$ cat config.mk
export PLATFORM = asap7
export DESIGN_NAME = fixed_predictor_decoder_flat
export DESIGN_NICKNAME = d
export VERILOG_FILES = /design/src/rtl/fixed_predictor_decoder_if.sv /design/src/rtl/fixed_predictor_decoder.sv /design/src/flat_wrapper.sv
export SDC_FILE = /design/constraint.sdc
export NUM_CORES = 1
export LEC_CHECK = 0
export BUFFER_PORTS_ARGS = -buffer_cell BUFx3_ASAP7_75t_R
export CAP_MARGIN = 20
export CORE_AREA = 1.5 1.5 18.3 18.5
export CORNER = TC
export DETAILED_ROUTE_END_ITERATION = 6
export DIE_AREA = 0 0 19.8 20
export MAX_ROUTING_LAYER = M5
export PLACE_DENSITY_LB_ADDON = 0.1
export SYNTH_ARGS = -nofsm -noshare
export SYNTH_HDL_FRONTEND = slang
export SYNTH_SLANG_ARGS = --single-unit
export TNS_END_PERCENT = 10
$ cat constraint.sdc
# times in ps, capacitances in fF
create_clock -name iClock -period 744 [get_ports iClock]
set_input_delay 74.4 -clock iClock [delete_from_list [all_inputs] [get_ports iClock]]
set_output_delay 74.4 -clock iClock [all_outputs]
set_load 1 [all_outputs]
$ cat src/rtl/fixed_predictor_decoder_if.sv
`default_nettype none
// +----------------------------------------------------------------------------+
// | fixed_predictor_decoder_if                                                 |
// | Sample-stream bundle between residual decoder and fixed predictor stage.   |
// | Rev 1.0                                                                    |
// +----------------------------------------------------------------------------+
interface fixed_predictor_decoder_if #(
  parameter int DATA_W = 16
);
  logic                     iEnable;
  logic [15:0]              iBlockSize;
  logic [2:0]               iOrder;
  logic                     iValid;
  logic signed [DATA_W-1:0] iSample;
  logic signed [DATA_W-1:0] oSample;
  logic                     oValid;
  logic                     oDone;
  logic                     oError;

  modport master (
    output iEnable, iBlockSize, iOrder, iValid, iSample,
    input  oSample, oValid, oDone, oError
  );

  modport slave (
    input  iEnable, iBlockSize, iOrder, iValid, iSample,
    output oSample, oValid, oDone, oError
  );
endinterface
`default_nettype wire

$ cat src/rtl/fixed_predictor_decoder.sv
`default_nettype none
// +----------------------------------------------------------------------------+
// | fixed_predictor_decoder                                                    |
// | FLAC FIXED subframe reconstruction (orders 0-4); define                    |
// | FIXED_PRED_SATURATE_EN to clamp instead of wrapping the result.            |
// | Rev 1.0                                                                    |
// +----------------------------------------------------------------------------+
module fixed_predictor_decoder #(
  parameter int DATA_W = 16,
  parameter int ACC_W  = 20
) (
  input  logic                  iClock,
  input  logic                  iReset,
  fixed_predictor_decoder_if.slave bus
);

  localparam logic [1:0] c_IDLE     = 2'd0;
  localparam logic [1:0] c_WARMUP   = 2'd1;
  localparam logic [1:0] c_RUN      = 2'd2;
  localparam logic [1:0] c_FINISHED = 2'd3;

  logic [1:0]               r_state;
  logic [2:0]               r_order;
  logic [15:0]              r_blockSize;
  logic [15:0]              r_count;
  logic signed [DATA_W-1:0] r_s1, r_s2, r_s3, r_s4;
  logic signed [DATA_W-1:0] r_sample;
  logic                     r_valid;
  logic                     r_done;
  logic                     r_error;

  logic                     w_accept;
  logic                     w_idle;
  logic                     w_orderLegal;
  logic                     w_badConfig;
  logic [2:0]               w_order;
  logic [15:0]              w_blockSize;
  logic [15:0]              w_countNext;
  logic                     w_isWarmup;
  logic signed [ACC_W-1:0]  w_e1, w_e2, w_e3, w_e4, w_eIn;
  logic signed [ACC_W-1:0]  w_pred;
  logic signed [ACC_W-1:0]  w_sum;
  logic signed [DATA_W-1:0] w_result;
  logic signed [DATA_W-1:0] w_outSample;

  function automatic logic signed [ACC_W-1:0] sext(input logic signed [DATA_W-1:0] v);
    return {{(ACC_W-DATA_W){v[DATA_W-1]}}, v};
  endfunction

  assign w_accept     = bus.iEnable & bus.iValid & (r_state != c_FINISHED);
  assign w_idle       = (r_state == c_IDLE);
  assign w_orderLegal = (bus.iOrder <= 3'd4);
  assign w_badConfig  = !w_orderLegal || (bus.iBlockSize == 16'd0) ||
                        (bus.iBlockSize < {13'd0, bus.iOrder});

  // Configuration comes straight from the ports on the first accepted input.
  assign w_order      = w_idle ? (w_orderLegal ? bus.iOrder : 3'd0) : r_order;
  assign w_blockSize  = w_idle ? bus.iBlockSize : r_blockSize;
  assign w_countNext  = r_count + 16'd1;
  assign w_isWarmup   = ({13'd0, w_order} > r_count);

  assign w_e1  = sext(r_s1);
  assign w_e2  = sext(r_s2);
  assign w_e3  = sext(r_s3);
  assign w_e4  = sext(r_s4);
  assign w_eIn = sext(bus.iSample);

  always_comb begin
    w_pred = '0;
    case (w_order)
      3'd1:    w_pred = w_e1;
      3'd2:    w_pred = (w_e1 <<< 1) - w_e2;
      3'd3:    w_pred = (w_e1 <<< 1) + w_e1 - (w_e2 <<< 1) - w_e2 + w_e3;
      3'd4:    w_pred = (w_e1 <<< 2) - (w_e2 <<< 2) - (w_e2 <<< 1)
                        + (w_e3 <<< 2) - w_e4;
      default: w_pred = '0;
    endcase
  end

  assign w_sum = w_pred + w_eIn;

`ifdef FIXED_PRED_SATURATE_EN
  localparam logic signed [ACC_W-1:0] c_SAT_MAX =
    {{(ACC_W-DATA_W+1){1'b0}}, {(DATA_W-1){1'b1}}};
  localparam logic signed [ACC_W-1:0] c_SAT_MIN =
    {{(ACC_W-DATA_W+1){1'b1}}, {(DATA_W-1){1'b0}}};

  always_comb begin
    w_result = w_sum[DATA_W-1:0];
    if (w_sum > c_SAT_MAX)
      w_result = c_SAT_MAX[DATA_W-1:0];
    else if (w_sum < c_SAT_MIN)
      w_result = c_SAT_MIN[DATA_W-1:0];
  end
`else
  // Plain wrap keeps bit-exactness with the reference decoder.
  logic w_unusedSumHi;
  assign w_unusedSumHi = ^w_sum[ACC_W-1:DATA_W];
  assign w_result      = w_sum[DATA_W-1:0];
`endif

  assign w_outSample = w_isWarmup ? bus.iSample : w_result;

  always_ff @(posedge iClock) begin
    if (iReset) begin
      r_state     <= c_IDLE;
      r_order     <= 3'd0;
      r_blockSize <= 16'd0;
      r_count     <= 16'd0;
      r_s1        <= '0;
      r_s2        <= '0;
      r_s3        <= '0;
      r_s4        <= '0;
      r_sample    <= '0;
      r_valid     <= 1'b0;
      r_done      <= 1'b0;
      r_error     <= 1'b0;
    end else begin
      r_valid <= 1'b0;
      r_done  <= 1'b0;
      if (w_accept) begin
        if (w_idle) begin
          r_order     <= w_order;
          r_blockSize <= bus.iBlockSize;
          if (w_badConfig)
            r_error <= 1'b1;
        end
        if (w_blockSize == 16'd0) begin
          r_state <= c_FINISHED;
        end else begin
          r_valid  <= 1'b1;
          r_sample <= w_outSample;
          r_s1     <= w_outSample;
          r_s2     <= r_s1;
          r_s3     <= r_s2;
          r_s4     <= r_s3;
          r_count  <= w_countNext;
          if (w_countNext == w_blockSize) begin
            r_state <= c_FINISHED;
            r_done  <= 1'b1;
          end else if ({13'd0, w_order} > w_countNext) begin
            r_state <= c_WARMUP;
          end else begin
            r_state <= c_RUN;
          end
        end
      end
    end
  end

  assign bus.oSample = r_sample;
  assign bus.oValid  = r_valid;
  assign bus.oDone   = r_done;
  assign bus.oError  = r_error;

endmodule
`default_nettype wire

$ cat src/flat_wrapper.sv
// flat-port wrapper written by rule: the top's interface ports become plain ports
module fixed_predictor_decoder_flat 
#(
  parameter int DATA_W = 16,
  parameter int ACC_W  = 20
)
  (iClock, iReset, bus_iEnable, bus_iBlockSize, bus_iOrder, bus_iValid, bus_iSample, bus_oSample, bus_oValid, bus_oDone, bus_oError);
  fixed_predictor_decoder_if #(.DATA_W(DATA_W)) bus_i ();
  input  logic iClock;
  input  logic iReset;
  input wire logic [$bits(bus_i.iEnable)-1:0] bus_iEnable;
  input wire logic [$bits(bus_i.iBlockSize)-1:0] bus_iBlockSize;
  input wire logic [$bits(bus_i.iOrder)-1:0] bus_iOrder;
  input wire logic [$bits(bus_i.iValid)-1:0] bus_iValid;
  input wire logic [$bits(bus_i.iSample)-1:0] bus_iSample;
  output wire logic [$bits(bus_i.oSample)-1:0] bus_oSample;
  output wire logic [$bits(bus_i.oValid)-1:0] bus_oValid;
  output wire logic [$bits(bus_i.oDone)-1:0] bus_oDone;
  output wire logic [$bits(bus_i.oError)-1:0] bus_oError;
  assign bus_i.iEnable = bus_iEnable;
  assign bus_i.iBlockSize = bus_iBlockSize;
  assign bus_i.iOrder = bus_iOrder;
  assign bus_i.iValid = bus_iValid;
  assign bus_i.iSample = bus_iSample;
  assign bus_oSample = bus_i.oSample;
  assign bus_oValid = bus_i.oValid;
  assign bus_oDone = bus_i.oDone;
  assign bus_oError = bus_i.oError;
  fixed_predictor_decoder #(.DATA_W(DATA_W), .ACC_W(ACC_W)) u_core (.iClock(iClock), .iReset(iReset), .bus(bus_i));
endmodule
; ---- Word level (Yosys, flattened, before mapping)
; Cells that the tools add are included.
[word_totals]
reg_bits = 104
inputBits = 39
output_inout_bits = 19
elab_cells = 57
[op_classes]
n_addsub = 11
order_cmp = 4
n_eq_ne = 6
mux = 10
bitwise = 4
n_reduce_logical = 11
[op_table]
columns = cell, n
row1 = 16-bit subtractor, 6
row2 = 16-bit adder, 4
row3 = 16-bit one-hot mux with 4 select lines, 1
row4 = 3-bit by 16-bit greater-than comparator with 1-bit output, 2
row5 = 16-bit logical NOT, 2
row6 = 16-bit two-way mux, 2
row7 = "16-bit by 1-bit adder with 16-bit output, second input constant", 1
row8 = 16-bit == test, 1
row9 = 16-bit by 3-bit less-than comparator with 1-bit output, 1
row10 = "3-bit by 2-bit == test with 1-bit output, second input constant", 2
row11 = 2-bit two-way mux, 3
row12 = 3-bit two-way mux, 2
row13 = 2-bit AND reduction, 2
row14 = "3-bit by 1-bit == test with 1-bit output, second input constant", 1
row15 = "3-bit == test, second input constant", 1
row16 = "3-bit <= comparator, second input constant", 1
row17 = 3-bit AND reduction, 1
row18 = 3-bit OR reduction, 1
row19 = 1-bit AND, 2
row20 = 2-bit logical NOT, 1
row21 = 1-bit logical OR, 2
row22 = 1-bit two-way mux, 2
row23 = "2-bit != test, second input constant", 1
row24 = 1-bit NOT, 2
row25 = 2 further kinds, 2

; ---- Depth between registers and ports, before layout
; Gate-level depths: netlist (run 1).
[depth]
depth_word = 7
depth_mapped = 26
mapped_depth_nobuf = 25

; ---- Least setup slack after synthesis (run 1)
; Ideal clock, no wire load.
[synth_timing]
kind = reg-to-reg
start = register u_core.r_s2[4]
end = register u_core.r_sample[13], in the netlist u_core.bus.oSample[13]
setup_ps = 6.8
t_arrival_ps = 826.4
slack_ps = -89.1
stages_incl_launch_ff = 20
period_less_slack_ps = 833.1
cell_sequence = DFFHQNx1 > INVx1 > FAx1 > FAx1 > INVx1 > FAx1 > OA211x2 > AO21x1 > OR2x2 > XNOR2x2 > AO221x1 > AO221x1 > AND2x2 > OA211x2 > AO21x1 > AOI211x1 > OA21x2 > OA21x2 > XNOR2x2 > OA211x2
[synth_between]
elab_chain_cells = 7
elab_cells_between_ends = 11
classes_between = add/sub: 9 / mux: 2
[synth_rtl]
columns = item, line
row1 = start: declaration, fixed_predictor_decoder.sv:26  ; logic signed [DATA_W-1:0] r_s1, r_s2, r_s3, r_s4;
row2 = start signal: assignment, fixed_predictor_decoder.sv:134  ; r_s2 <= r_s1;
row3 = 16-bit subtractor (2 in series), fixed_predictor_decoder.sv:74  ; 3'd4: w_pred = (w_e1 <<< 2) - (w_e2 <<< 2) - (w_e2 <<< 1)
row4 = 16-bit adder, fixed_predictor_decoder.sv:75  ; + (w_e3 <<< 2) - w_e4;
row5 = 16-bit subtractor, fixed_predictor_decoder.sv:75
row6 = 16-bit one-hot mux with 4 select lines *, fixed_predictor_decoder.sv:70  ; case (w_order)
row7 = 16-bit adder *, fixed_predictor_decoder.sv:80  ; assign w_sum = w_pred + w_eIn;
row8 = 16-bit two-way mux *, fixed_predictor_decoder.sv:102  ; assign w_outSample = w_isWarmup ? bus.iSample : w_result;
row9 = end signal: assignment, fixed_predictor_decoder.sv:132  ; r_sample <= w_outSample;
row10 = end: declaration, fixed_predictor_decoder.sv:27  ; logic signed [DATA_W-1:0] r_sample;
; Mark *: on every way between the ends. The rest lies on a longest branch, timed or not.
; A chain may end at the register's enable or synchronous reset.

; ---- Worst setup path after layout (run 1)
[layout_timing]
start = register u_core.r_s2[1]
end = register u_core.r_sample[13], in the netlist u_core.bus.oSample[13]
; The elaborated chain is that of the path after synthesis.

==> impl_metrics.py, run 1 <==
metrics = {
    "logic_synthesis": {
        "synth_area_per_cell_um2": 0.123,
        "ys.flop_type": "DFFHQNx1",
        "syn_inst": 1289,
        "synth_area_um2": 158,
        "synth_cell_type_count": 44,
        "synthMostInstantiatedCell": "INVx1",
        "yosysTopAreaCell": "DFFHQNx1",
        "syn_nets": 1416,
        "synth.yosys.seq_area_share_pct": 19.2,
        "yosys-top-cells-count": "187 x INVx1, 118 x AO21x1, 112 x OA211x2, 104 x DFFHQNx1, 88 x FAx1",
        "ys_top_cells_by_area": "DFFHQNx1 19%, FAx1 11%, XNOR2x2 8.4%, OA211x2 8.3%, AO21x1 6.5%",
        "synth_top_area_share_pct": 19.2,
        "ys_ff_latch": 104,
        "yosys_warnings": 1,
        "async_reset_ff_share_pct": 0,
    },
    "sta": {
        "final-setup-viol-count": 8,
        "setup_slack_ps": -69.1,
        "rsz0062_at_grt": "true",
        "hold_ws_ps": 21.1,
        "slew_violations": 0,
        "fin_crit_sh_pct": 109,
        "max_freq_mhz": 1230,
        "tns_ps": -360,
        "period_needed_ps": 813,
        "worst_slew_pin_slew_ps": 198,
        "hold_viol_final": 0,
        "slew-limit-headroom_pct": 38.3,
        "clock-skew-final_ps": 7.00,
    },
    "clock_network": {
        "cts-root-buf": "BUFx4",
        "cts.sinks": 104,
        "clockBufferDepth": 2,
        "cts_made_buffers": 9,
        "clk_latency_ps": 73,
        "htree_levels": 3,
        "cts_tree": "built",
        "clk_pin_slew_ps": 36,
    },
    "cells_and_area": {
        "area_growth_pct": 11.3,
        "final_layout_size_suffix_gt1_share_pct": 42.4,
        "layout.nets": 1540,
        "antenna_cells": 0,
        "multiInputGateArea_um2": 114,
        "fillCellCount": 1551,
        "ff_latch_area_um2": 30.4,
        "instances_no_fill": 1542,
    },
    "detailed_routing": {
        "vias_per_cell": 7.75,
        "drt_pass1_iterations": 4,
        "wl_m4_um": 309,
        "wl_m2_um": 1350,
        "drc": 0,
        "drtIter0Drc": 346,
        "vias": 12000,
        "ant_nets": 0,
        "dr_wl_m3_um": 1840,
        "wl_um": 3550,
        "wl_per_cell_um": 2.30,
    },
    "global_route": {
        "grt_pass1_vias": 10900,
        "grtUsageTotal_pct": 14.1,
        "grt_start_max_net_pins": 58,
        "gr-total-overflow": 0,
        "grt_pass1_wl_um": 5550,
    },
    "pwr": {
        "p_per_area_nw_per_um2": 6710,
        "vdd_ir_drop_max_mv": 3.03,
        "leakage_nw": 149,
    },
    "floorplan": {
        "io_pins": 58,
        "fp.dieW_um": 19.8,
        "coreArea_um2": 280,
        "die_area_um2": 396,
        "dieHeight_um": 20,
        "start_util_pct": 56.4,
        "rows": 62,
    },
    "place": {
        "portBuffers": 57,
        "gp_congestion": 0.660,
        "hpwl_um": 2740,
        "dp.cells": 1525,
    },
    "worst_setup_path": {
        "crit_path_start_kind": "flop",
        "path_max_fanout": 3,
        "reg2reg_from": "u_core.r_s2[1]",
        "r2r_end": "u_core.bus.oSample[13]",
        "worst_r2r_path_depth": 24,
        "crit_path_end_kind": "flop",
        "cp.required_ps": 812,
        "ff2ff_setup_slack_ps": -69,
        "worst-setup-path-type": "flop to flop",
        "cp_data_arrival_time_ps": 881,
    },
    "worst_hold_path": {
        "holdPathEnd": "u_core.bus.oSample[2]",
        "min_path_type": "input port to flop",
        "worstHoldPathCells": 2,
        "worstHoldStart": "iReset",
    },
    "outcome": {
        "violations": "negative setup slack",
        "outcome": "finished with violations",
    },
    "flow_run": {
        "drv_cap": 0,
    },
}
[cell families (layout without fill, tap and decap cells)]
kind of cell	after synthesis	after routing	synth area share (%)
buf+inv	261	390	8.78
simple gates	305	305	17.5
xor+xnor	123	123	12.5
fa+ha+maj	117	117	13.8
flops	104	104	19.2
compound gates	379	379	28.2
[worst max-delay path by stage]
stage | cells after the start | start | endpoint | slack, ps
global route | 23 | u_core.r_s2[1] | u_core.bus.oSample[13] | -98
detailed placement | 21 | u_core.r_s2[2] | u_core.bus.oSample[13] | -72
CTS | 23 | u_core.r_s2[1] | u_core.bus.oSample[13] | -72
floorplan | 23 | u_core.r_s2[2] | u_core.bus.oSample[13] | -54
global placement | 21 | u_core.r_s2[2] | u_core.bus.oSample[13] | -59
finish | 24 | u_core.r_s2[1] | u_core.bus.oSample[13] | -69
[critical path, cell delays in order, from the launching register on]
cell,delay (ps)
DFFHQNx2,78
FAx1,51
INVx1,21
FAx1,41
INVx1,18
FAx1,64
INVx1,22
FAx1,50
INVx1,15
AO221x1,38
FAx1,27
INVx1,19
FAx1,24
INVx1,24
FAx1,26
INVx1,16
MAJx2,29
MAJx2,29
AO21x1,29
AO32x1,39
AOI211x1,32
OA21x2,31
OA21x2,21
XNOR2x2,34
OA211x2,31
[metrics by stage]
step	total power, mW	utilization (%)	area, um2	setup WS (ps)
2_1_floorplan	0.915	-	158	-54.1
6_report	1.18	62.7	176	-69.1
5_1_grt	1.22	62.7	176	-98.1
3_3_place_gp	1.05	61.6	173	-59.0
3_5_place_dp	1.06	61.6	173	-72.2
4_1_cts	1.18	62.7	176	-72.2
[state kept, by name, summed over array words and instances, names as in the netlist]
register            cells
u_core.bus.oDone        1
u_core.bus.oError       1
u_core.bus.oSample     16
u_core.bus.oValid       1
u_core.r_blockSize     16
u_core.r_count         16
u_core.r_order          3
u_core.r_s2            16
u_core.r_s3            16
u_core.r_s4            16
u_core.r_state          2
[per-layer routing]
layer	up-vias	part of all wire [%]	GRT usage (%)
M1	4499	-	-
M2	6767	38	26.1
M3	630	52	22.7
M4	59	8.7	1.79
M5	0	1.6	1.60
M6	0	0	-
M7	-	0	-
[what timing repair did]
item / in CTS / in global routing
endpoints found under the setup margin: 8 / 9
gates resized for setup: 3 / 0
pin swaps: 7 / 4
hold buffers: 0 / 0
setup buffers: 1 / 0
[power by group]
part / total, mW / internal, mW / switching [mW] / leakage [nW]
combinational: 0.863 / 0.462 / 0.401 / 122
sequential: 0.191 / 0.180 / 0.0115 / 23.6
clock: 0.124 / 0.0590 / 0.0653 / 3.38
total: 1.18 / 0.701 / 0.478 / 149
[area by class of cell]
class | instances | area share (%)
Multi-Input combinational cell | 924 | 64.7
Sequential cell | 104 | 17.3
Timing Repair Buffer | 185 | 9.38
Inverter | 189 | 4.80
Tap cell | 124 | 2.06
Clock buffer | 13 | 1.18
Clock inverter | 3 | 0.548
[layout by cell type (no fill, tap or decap), types with 6 or more instances in the layout]
cell type	synthesis	routed
MAJx2	29	29
BUFx3	4	180
AO21x1	118	118
AND3x1	48	48
BUFx4	0	9
XNOR2x2	83	83
INVx2	2	7
OAI21x1	14	14
AO211x2	6	6
OR3x1	29	29
NOR2x1	45	45
OR4x1	17	17
OA211x2	112	112
AOI211x1	11	11
DFFHQNx1	104	99
AO32x1	13	13
AND4x1	14	14
XOR2x2	39	39
INVx1	187	180
AO22x1	8	8
OA21x2	32	32
AND2x2	32	32
AOI21x1	12	12
OR2x2	30	30
NAND2x1	80	80
AO221x1	27	25
FAx1	88	88
(Power assumes the default switching activity.)
==> run 2, diff against run 1 <==
--- a/config.mk
+++ b/config.mk
@@ -7,10 +7,10 @@
 export LEC_CHECK = 0
 export BUFFER_PORTS_ARGS = -buffer_cell BUFx3_ASAP7_75t_R
 export CAP_MARGIN = 20
-export CORE_AREA = 1.5 1.5 18.3 18.5
+export CORE_AREA = 1.5 1.5 18.6 18.8
 export CORNER = TC
 export DETAILED_ROUTE_END_ITERATION = 6
-export DIE_AREA = 0 0 19.8 20
+export DIE_AREA = 0 0 20.1 20.3
 export MAX_ROUTING_LAYER = M5
 export PLACE_DENSITY_LB_ADDON = 0.1
 export SYNTH_ARGS = -nofsm -noshare
==> impl_metrics.py, run 2 (synthesis gave the netlist of run 1 again) <==
metrics = {
    "pwr": {
        "p_seq_share_pct": 16.2,
        "vdd_ir_drop_max_mv": 3.07,
        "combPwrFrac_pct": 74.2,
        "pwr-share-clk_pct": 9.6,
        "leakage_nw": 149,
        "p_sw_mw": 0.485,
        "swShare_pct": 41.1,
        "p_per_area_nw_per_um2": 6730,
        "internal_power_mw": 0.694,
    },
    "floorplan": {
        "fp.dieW_um": 20.1,
        "start_util_pct": 54.4,
        "die_area_um2": 408,
        "rows": 63,
        "io_pins": 58,
        "coreArea_um2": 290,
        "dieHeight_um": 20.3,
    },
    "sta": {
        "slew_violations": 0,
        "setup_slack_ps": -57.7,
        "slew-limit-headroom_pct": 44.0,
        "final-setup-viol-count": 7,
        "rsz0062_at_grt": "true",
        "worst_slew_pin_slew_ps": 179,
        "period_needed_ps": 802,
        "max_freq_mhz": 1250,
        "fin_crit_sh_pct": 108,
        "hold_viol_final": 0,
        "clock-skew-final_ps": 6.50,
    },
    "clock_network": {
        "cts-root-buf": "BUFx4",
        "htree_levels": 3,
        "cts_tree": "built",
        "clk_pin_slew_ps": 32,
        "clockBufferDepth": 2,
        "cts.sinks": 104,
        "clk_latency_ps": 74,
        "cts_made_buffers": 9,
    },
    "detailed_routing": {
        "wl_per_cell_um": 2.34,
        "wl_um": 3620,
        "vias_per_cell": 7.90,
        "drc": 0,
        "drt_pass1_iterations": 4,
        "vias": 12200,
        "ant_nets": 0,
        "drtIter0Drc": 366,
    },
    "cells_and_area": {
        "antenna_cells": 0,
        "layout.nets": 1543,
        "fillCellCount": 1622,
        "area_growth_pct": 11.0,
        "fin_area_um2": 175,
        "layout_common_cells": "184 x BUFx3, 180 x INVx1, 118 x AO21x1",
        "instances_no_fill": 1547,
        "final_common_cell": "BUFx3",
        "final_layout_size_suffix_gt1_share_pct": 42.4,
    },
    "place": {
        "dp.cells": 1530,
        "portBuffers": 57,
        "hpwl_um": 2780,
        "placed_area_um2": 173,
        "gp_congestion": 0.669,
    },
    "outcome": {
        "violations": "negative setup slack",
        "outcome": "finished with violations",
    },
    "worst_setup_path": {
        "crit_path_end_kind": "flop",
        "reg2reg_from": "u_core.r_s2[1]",
        "crit_path_start_kind": "flop",
        "r2r_end": "u_core.bus.oSample[13]",
        "path_max_fanout": 3,
        "worst_r2r_path_depth": 24,
        "ff2ff_setup_slack_ps": -58,
        "cp_data_arrival_time_ps": 873,
        "worst-setup-path-type": "flop to flop",
        "cp.required_ps": 815,
    },
    "worst_hold_path": {
        "worstHoldStart": "iReset",
        "worstHoldPathCells": 2,
        "min_path_type": "input port to flop",
        "holdPathEnd": "u_core.bus.oSample[1]",
    },
    "flow_run": {
        "drv_cap": 0,
    },
    "global_route": {
        "grtUsageTotal_pct": 13.9,
        "grt_start_max_net_pins": 65,
        "gr-total-overflow": 0,
        "grt_pass1_wl_um": 5650,
        "grt_pass1_vias": 11000,
    },
}
## run 2: power by group through the flow
stage / clock (mW) / sequential (mW) / combinational [mW]
2_1_floorplan: 0 / 0.198 / 0.718
3_3_place_gp: 0 / 0.199 / 0.866
3_5_place_dp: 0 / 0.199 / 0.871
4_1_cts: 0.114 / 0.192 / 0.874
5_1_grt: 0.118 / 0.192 / 0.911
6_report: 0.113 / 0.192 / 0.875
## run 2: area by class of cell
class                   count  area (um2)  share of cell area, %
flip-flops and latches    104        30.4                   17.3
well taps                 126        3.67                   2.10
clock buffers              12        1.63                  0.932
multi-input cells         924         114                   64.9
clock inverters             4       0.685                  0.391
repair buffers            188        16.7                   9.52
inverters                 189        8.43                   4.81
## run 2: critical path, cell delays in order (launching register included)
cell and delay, ps:
DFFHQNx2 78, FAx1 49, INVx1 18, FAx1 40, INVx1 18, FAx1 63, INVx1 22, FAx1 49
INVx1 15, AO221x1 38, FAx1 29, INVx1 20, FAx1 25, INVx1 24, FAx1 26, INVx1 17
MAJx2 28, MAJx2 30, AO21x1 27, AO32x1 40, AOI211x1 30, OA21x2 30, OA21x2 21, XNOR2x2 34
OA211x2 30
## run 2: metal layers
layer	part of all wire [%]	up-vias	global-route usage (%)	routed length, um
M1	-	4505	-	-
M2	40	6978	26.5	1450
M3	49	674	21.8	1790
M4	8.7	58	1.36	315
M5	1.9	0	2.18	69
M6	0	0	-	0
M7	0	-	-	0
## run 2: through the flow
step	utilization, %	hold slack (ps)	TNS, ps	setup slack (ps)	power, mW
floorplan	-	68.4	-299	-54.1	0.915
global placement	59.5	68.5	-294	-58.4	1.06
detailed placement	59.5	68.3	-375	-69.4	1.07
CTS	60.3	17.0	-339	-61.5	1.18
global route	60.4	15.5	-520	-88.1	1.22
finish	60.4	21.8	-298	-57.7	1.18
## run 2: worst max path at each step
stage | from | end | depth (start not counted)
global route | u_core.r_s2[1] | u_core.bus.oSample[13] | 24
finish | u_core.r_s2[1] | u_core.bus.oSample[13] | 24
global placement | u_core.r_s2[1] | u_core.bus.oSample[13] | 24
floorplan | u_core.r_s2[2] | u_core.bus.oSample[13] | 23
detailed placement | u_core.r_s2[1] | u_core.bus.oSample[13] | 24
CTS | u_core.r_s2[1] | u_core.bus.oSample[15] | 22
## run 2: what timing repair did
| item | CTS | global route |
|---|---|---|
| pin swaps | 12 | 9 |
| resized for setup | 1 | 2 |
| endpoints found under the hold margin | 0 | 0 |
| endpoints found under the setup margin | 8 | 9 |
| setup buffers | 1 | 0 |
| hold buffers | 0 | 0 |
==> run 3, diff against run 2 <==
==> constraint.sdc (replaced) <==
# times in ps, capacitances in fF
create_clock -name iClock -period 690 [get_ports iClock]
set_input_delay 69 -clock iClock [delete_from_list [all_inputs] [get_ports iClock]]
set_output_delay 69 -clock iClock [all_outputs]
set_load 1 [all_outputs]
==> impl_metrics.py, run 3 (synthesis gave the netlist of run 1 again) <==
metrics = {
    "floorplan": {
        "fp.dieW_um": 20.1,
        "die_area_um2": 408,
        "start_util_pct": 54.4,
        "io_pins": 58,
        "rows": 63,
        "dieHeight_um": 20.3,
        "coreArea_um2": 290,
    },
    "cells_and_area": {
        "area_growth_pct": 13.5,
        "final_common_cell": "BUFx3",
        "final_layout_size_suffix_gt1_share_pct": 44.3,
        "antenna_cells": 0,
        "fillCellCount": 1597,
        "layout.nets": 1590,
        "fin_util_pct": 61.8,
        "layout_common_cells": "229 x BUFx3, 180 x INVx1, 118 x AO21x1",
    },
    "sta": {
        "setup_slack_ps": -119,
        "hold_viol_final": 0,
        "tns_ps": -808,
        "fin_crit_sh_pct": 117,
        "rsz0062_at_grt": "true",
        "final-setup-viol-count": 10,
        "worst_slew_pin_slew_ps": 180,
        "slew_violations": 0,
        "period_needed_ps": 809,
        "slew-limit-headroom_pct": 43.6,
        "clock-skew-final_ps": 6.38,
        "max_freq_mhz": 1240,
    },
    "global_route": {
        "gr-total-overflow": 0,
        "grt_pass1_vias": 11100,
        "grt_pass1_wl_um": 5750,
        "grt_start_max_net_pins": 58,
        "grtUsageTotal_pct": 14.2,
    },
    "worst_setup_path": {
        "cpMostUsedCell": "FAx1",
        "cpPeakStageDelay_ps": 77,
        "cp_data_arrival_time_ps": 882,
        "worst-setup-path-type": "flop to flop",
        "cp.required_ps": 763,
        "crit_path_end_kind": "flop",
        "cp_cell_sequence": "FAx1, INVx1, FAx1, INVx1, FAx1, INVx1, FAx1, XOR2x2, XNOR2x2, AO222x2, FAx1, INVx1, FAx1, INVx1, MAJx2, MAJx2, AO21x1, AO32x1, AOI211x1, OA21x2, OA21x2, XNOR2x2, OA211x2",
        "cp_slowest_cell": "DFFHQNx2",
        "crit_path_start_kind": "flop",
        "path_max_fanout": 3,
    },
    "worst_hold_path": {
        "min_path_type": "input port to flop",
    },
    "detailed_routing": {
        "vias": 12200,
        "drtIter0Drc": 342,
        "wl_um": 3620,
        "wl_per_cell_um": 2.27,
        "drt_pass1_iterations": 4,
        "drc": 0,
        "ant_nets": 0,
        "vias_per_cell": 7.67,
    },
    "clock_network": {
        "clockBufferDepth": 2,
        "cts_made_buffers": 9,
        "cts.sinks": 104,
        "clk_pin_slew_ps": 31,
        "cts_tree": "built",
        "clk_latency_ps": 73,
        "htree_levels": 3,
        "cts_hold_buf": 0,
        "cts-root-buf": "BUFx4",
    },
    "outcome": {
        "outcome": "finished with violations",
        "violations": "negative setup slack",
    },
    "place": {
        "portBuffers": 57,
        "gp_congestion": 0.662,
        "hpwl_um": 2810,
    },
    "pwr": {
        "p_per_area_nw_per_um2": 7210,
        "leakage_nw": 155,
        "vdd_ir_drop_max_mv": 3.25,
        "power_mw": 1.29,
    },
    "flow_run": {
        "drv_cap": 0,
    },
}
-- run 3: what timing repair did --
| action | in CTS | in global routing |
|---|---|---|
| endpoints found under the hold margin | 0 | 0 |
| gates resized for setup | 1 | 1 |
| endpoints found under the setup margin | 10 | 11 |
| gates cloned | 0 | 0 |
| pin swaps | 10 | 16 |
| setup buffers | 3 | 1 |
-- run 3: worst paths after layout --
check	from	to	slack (ps)	cells past startpoint
worst max-delay path	u_core.r_s2[1]	u_core.bus.oSample[13]	-119	23
worst min-delay path	iReset	u_core.bus.oSample[1]	15	2
worst max register to register	u_core.r_s2[1]	u_core.bus.oSample[13]	-119	23
worst min register to register	u_core.bus.oError	u_core.bus.oError	68	2
-- run 3: cell type report --
type                       instances  area (um2)  share of cell area (%)
clock buffer                      13        1.52                   0.846
clock inverter                     3       0.583                   0.325
inverter                         189        8.43                    4.70
timing repair buffer             235        20.9                    11.7
multi-input combinational        924         114                    63.5
tap                              126        3.67                    2.05
sequential                       104        30.4                    17.0
-- run 3: per-stage QoR --
step | area (um2) | hold slack [ps] | setup WS [ps] | cells
floorplan | 158 | 68.4 | -108 | 1289
global placement | 177 | 68.4 | -115 | 1574
detailed placement | 177 | 68.3 | -128 | 1574
CTS | 179 | 11.3 | -119 | 1593
global route | 179 | 7.63 | -151 | 1594
finish | 179 | 14.7 | -119 | 1594
-- run 3: report_power, final --
group / total, mW / leakage [nW] / switching, mW / internal, mW
clock network: 0.113 / 2.38 / 0.0694 / 0.0433
logic: 0.975 / 129 / 0.446 / 0.529
registers: 0.205 / 23.6 / 0.0110 / 0.194
total: 1.29 / 155 / 0.526 / 0.767
-- run 3: routing by layer --
metal	GRT usage, %	wire length, um	up-vias
M1	-	-	4600
M2	26.5	1420	6924
M3	22.2	1810	653
M4	1.72	324	53
M5	2.10	66	0
M6	-	0	0
M7	-	0	-
-- run 3: worst max-delay path, delay by kind of cell, from the launching register on --
family / cells / cell delay (ps)
AOI/OAI and AO/OA: 7 / 225
xor gates and xnor gates: 3 / 110
adders and majority gates: 8 / 292
buffers and inverters: 5 / 103
DFF: 1 / 77
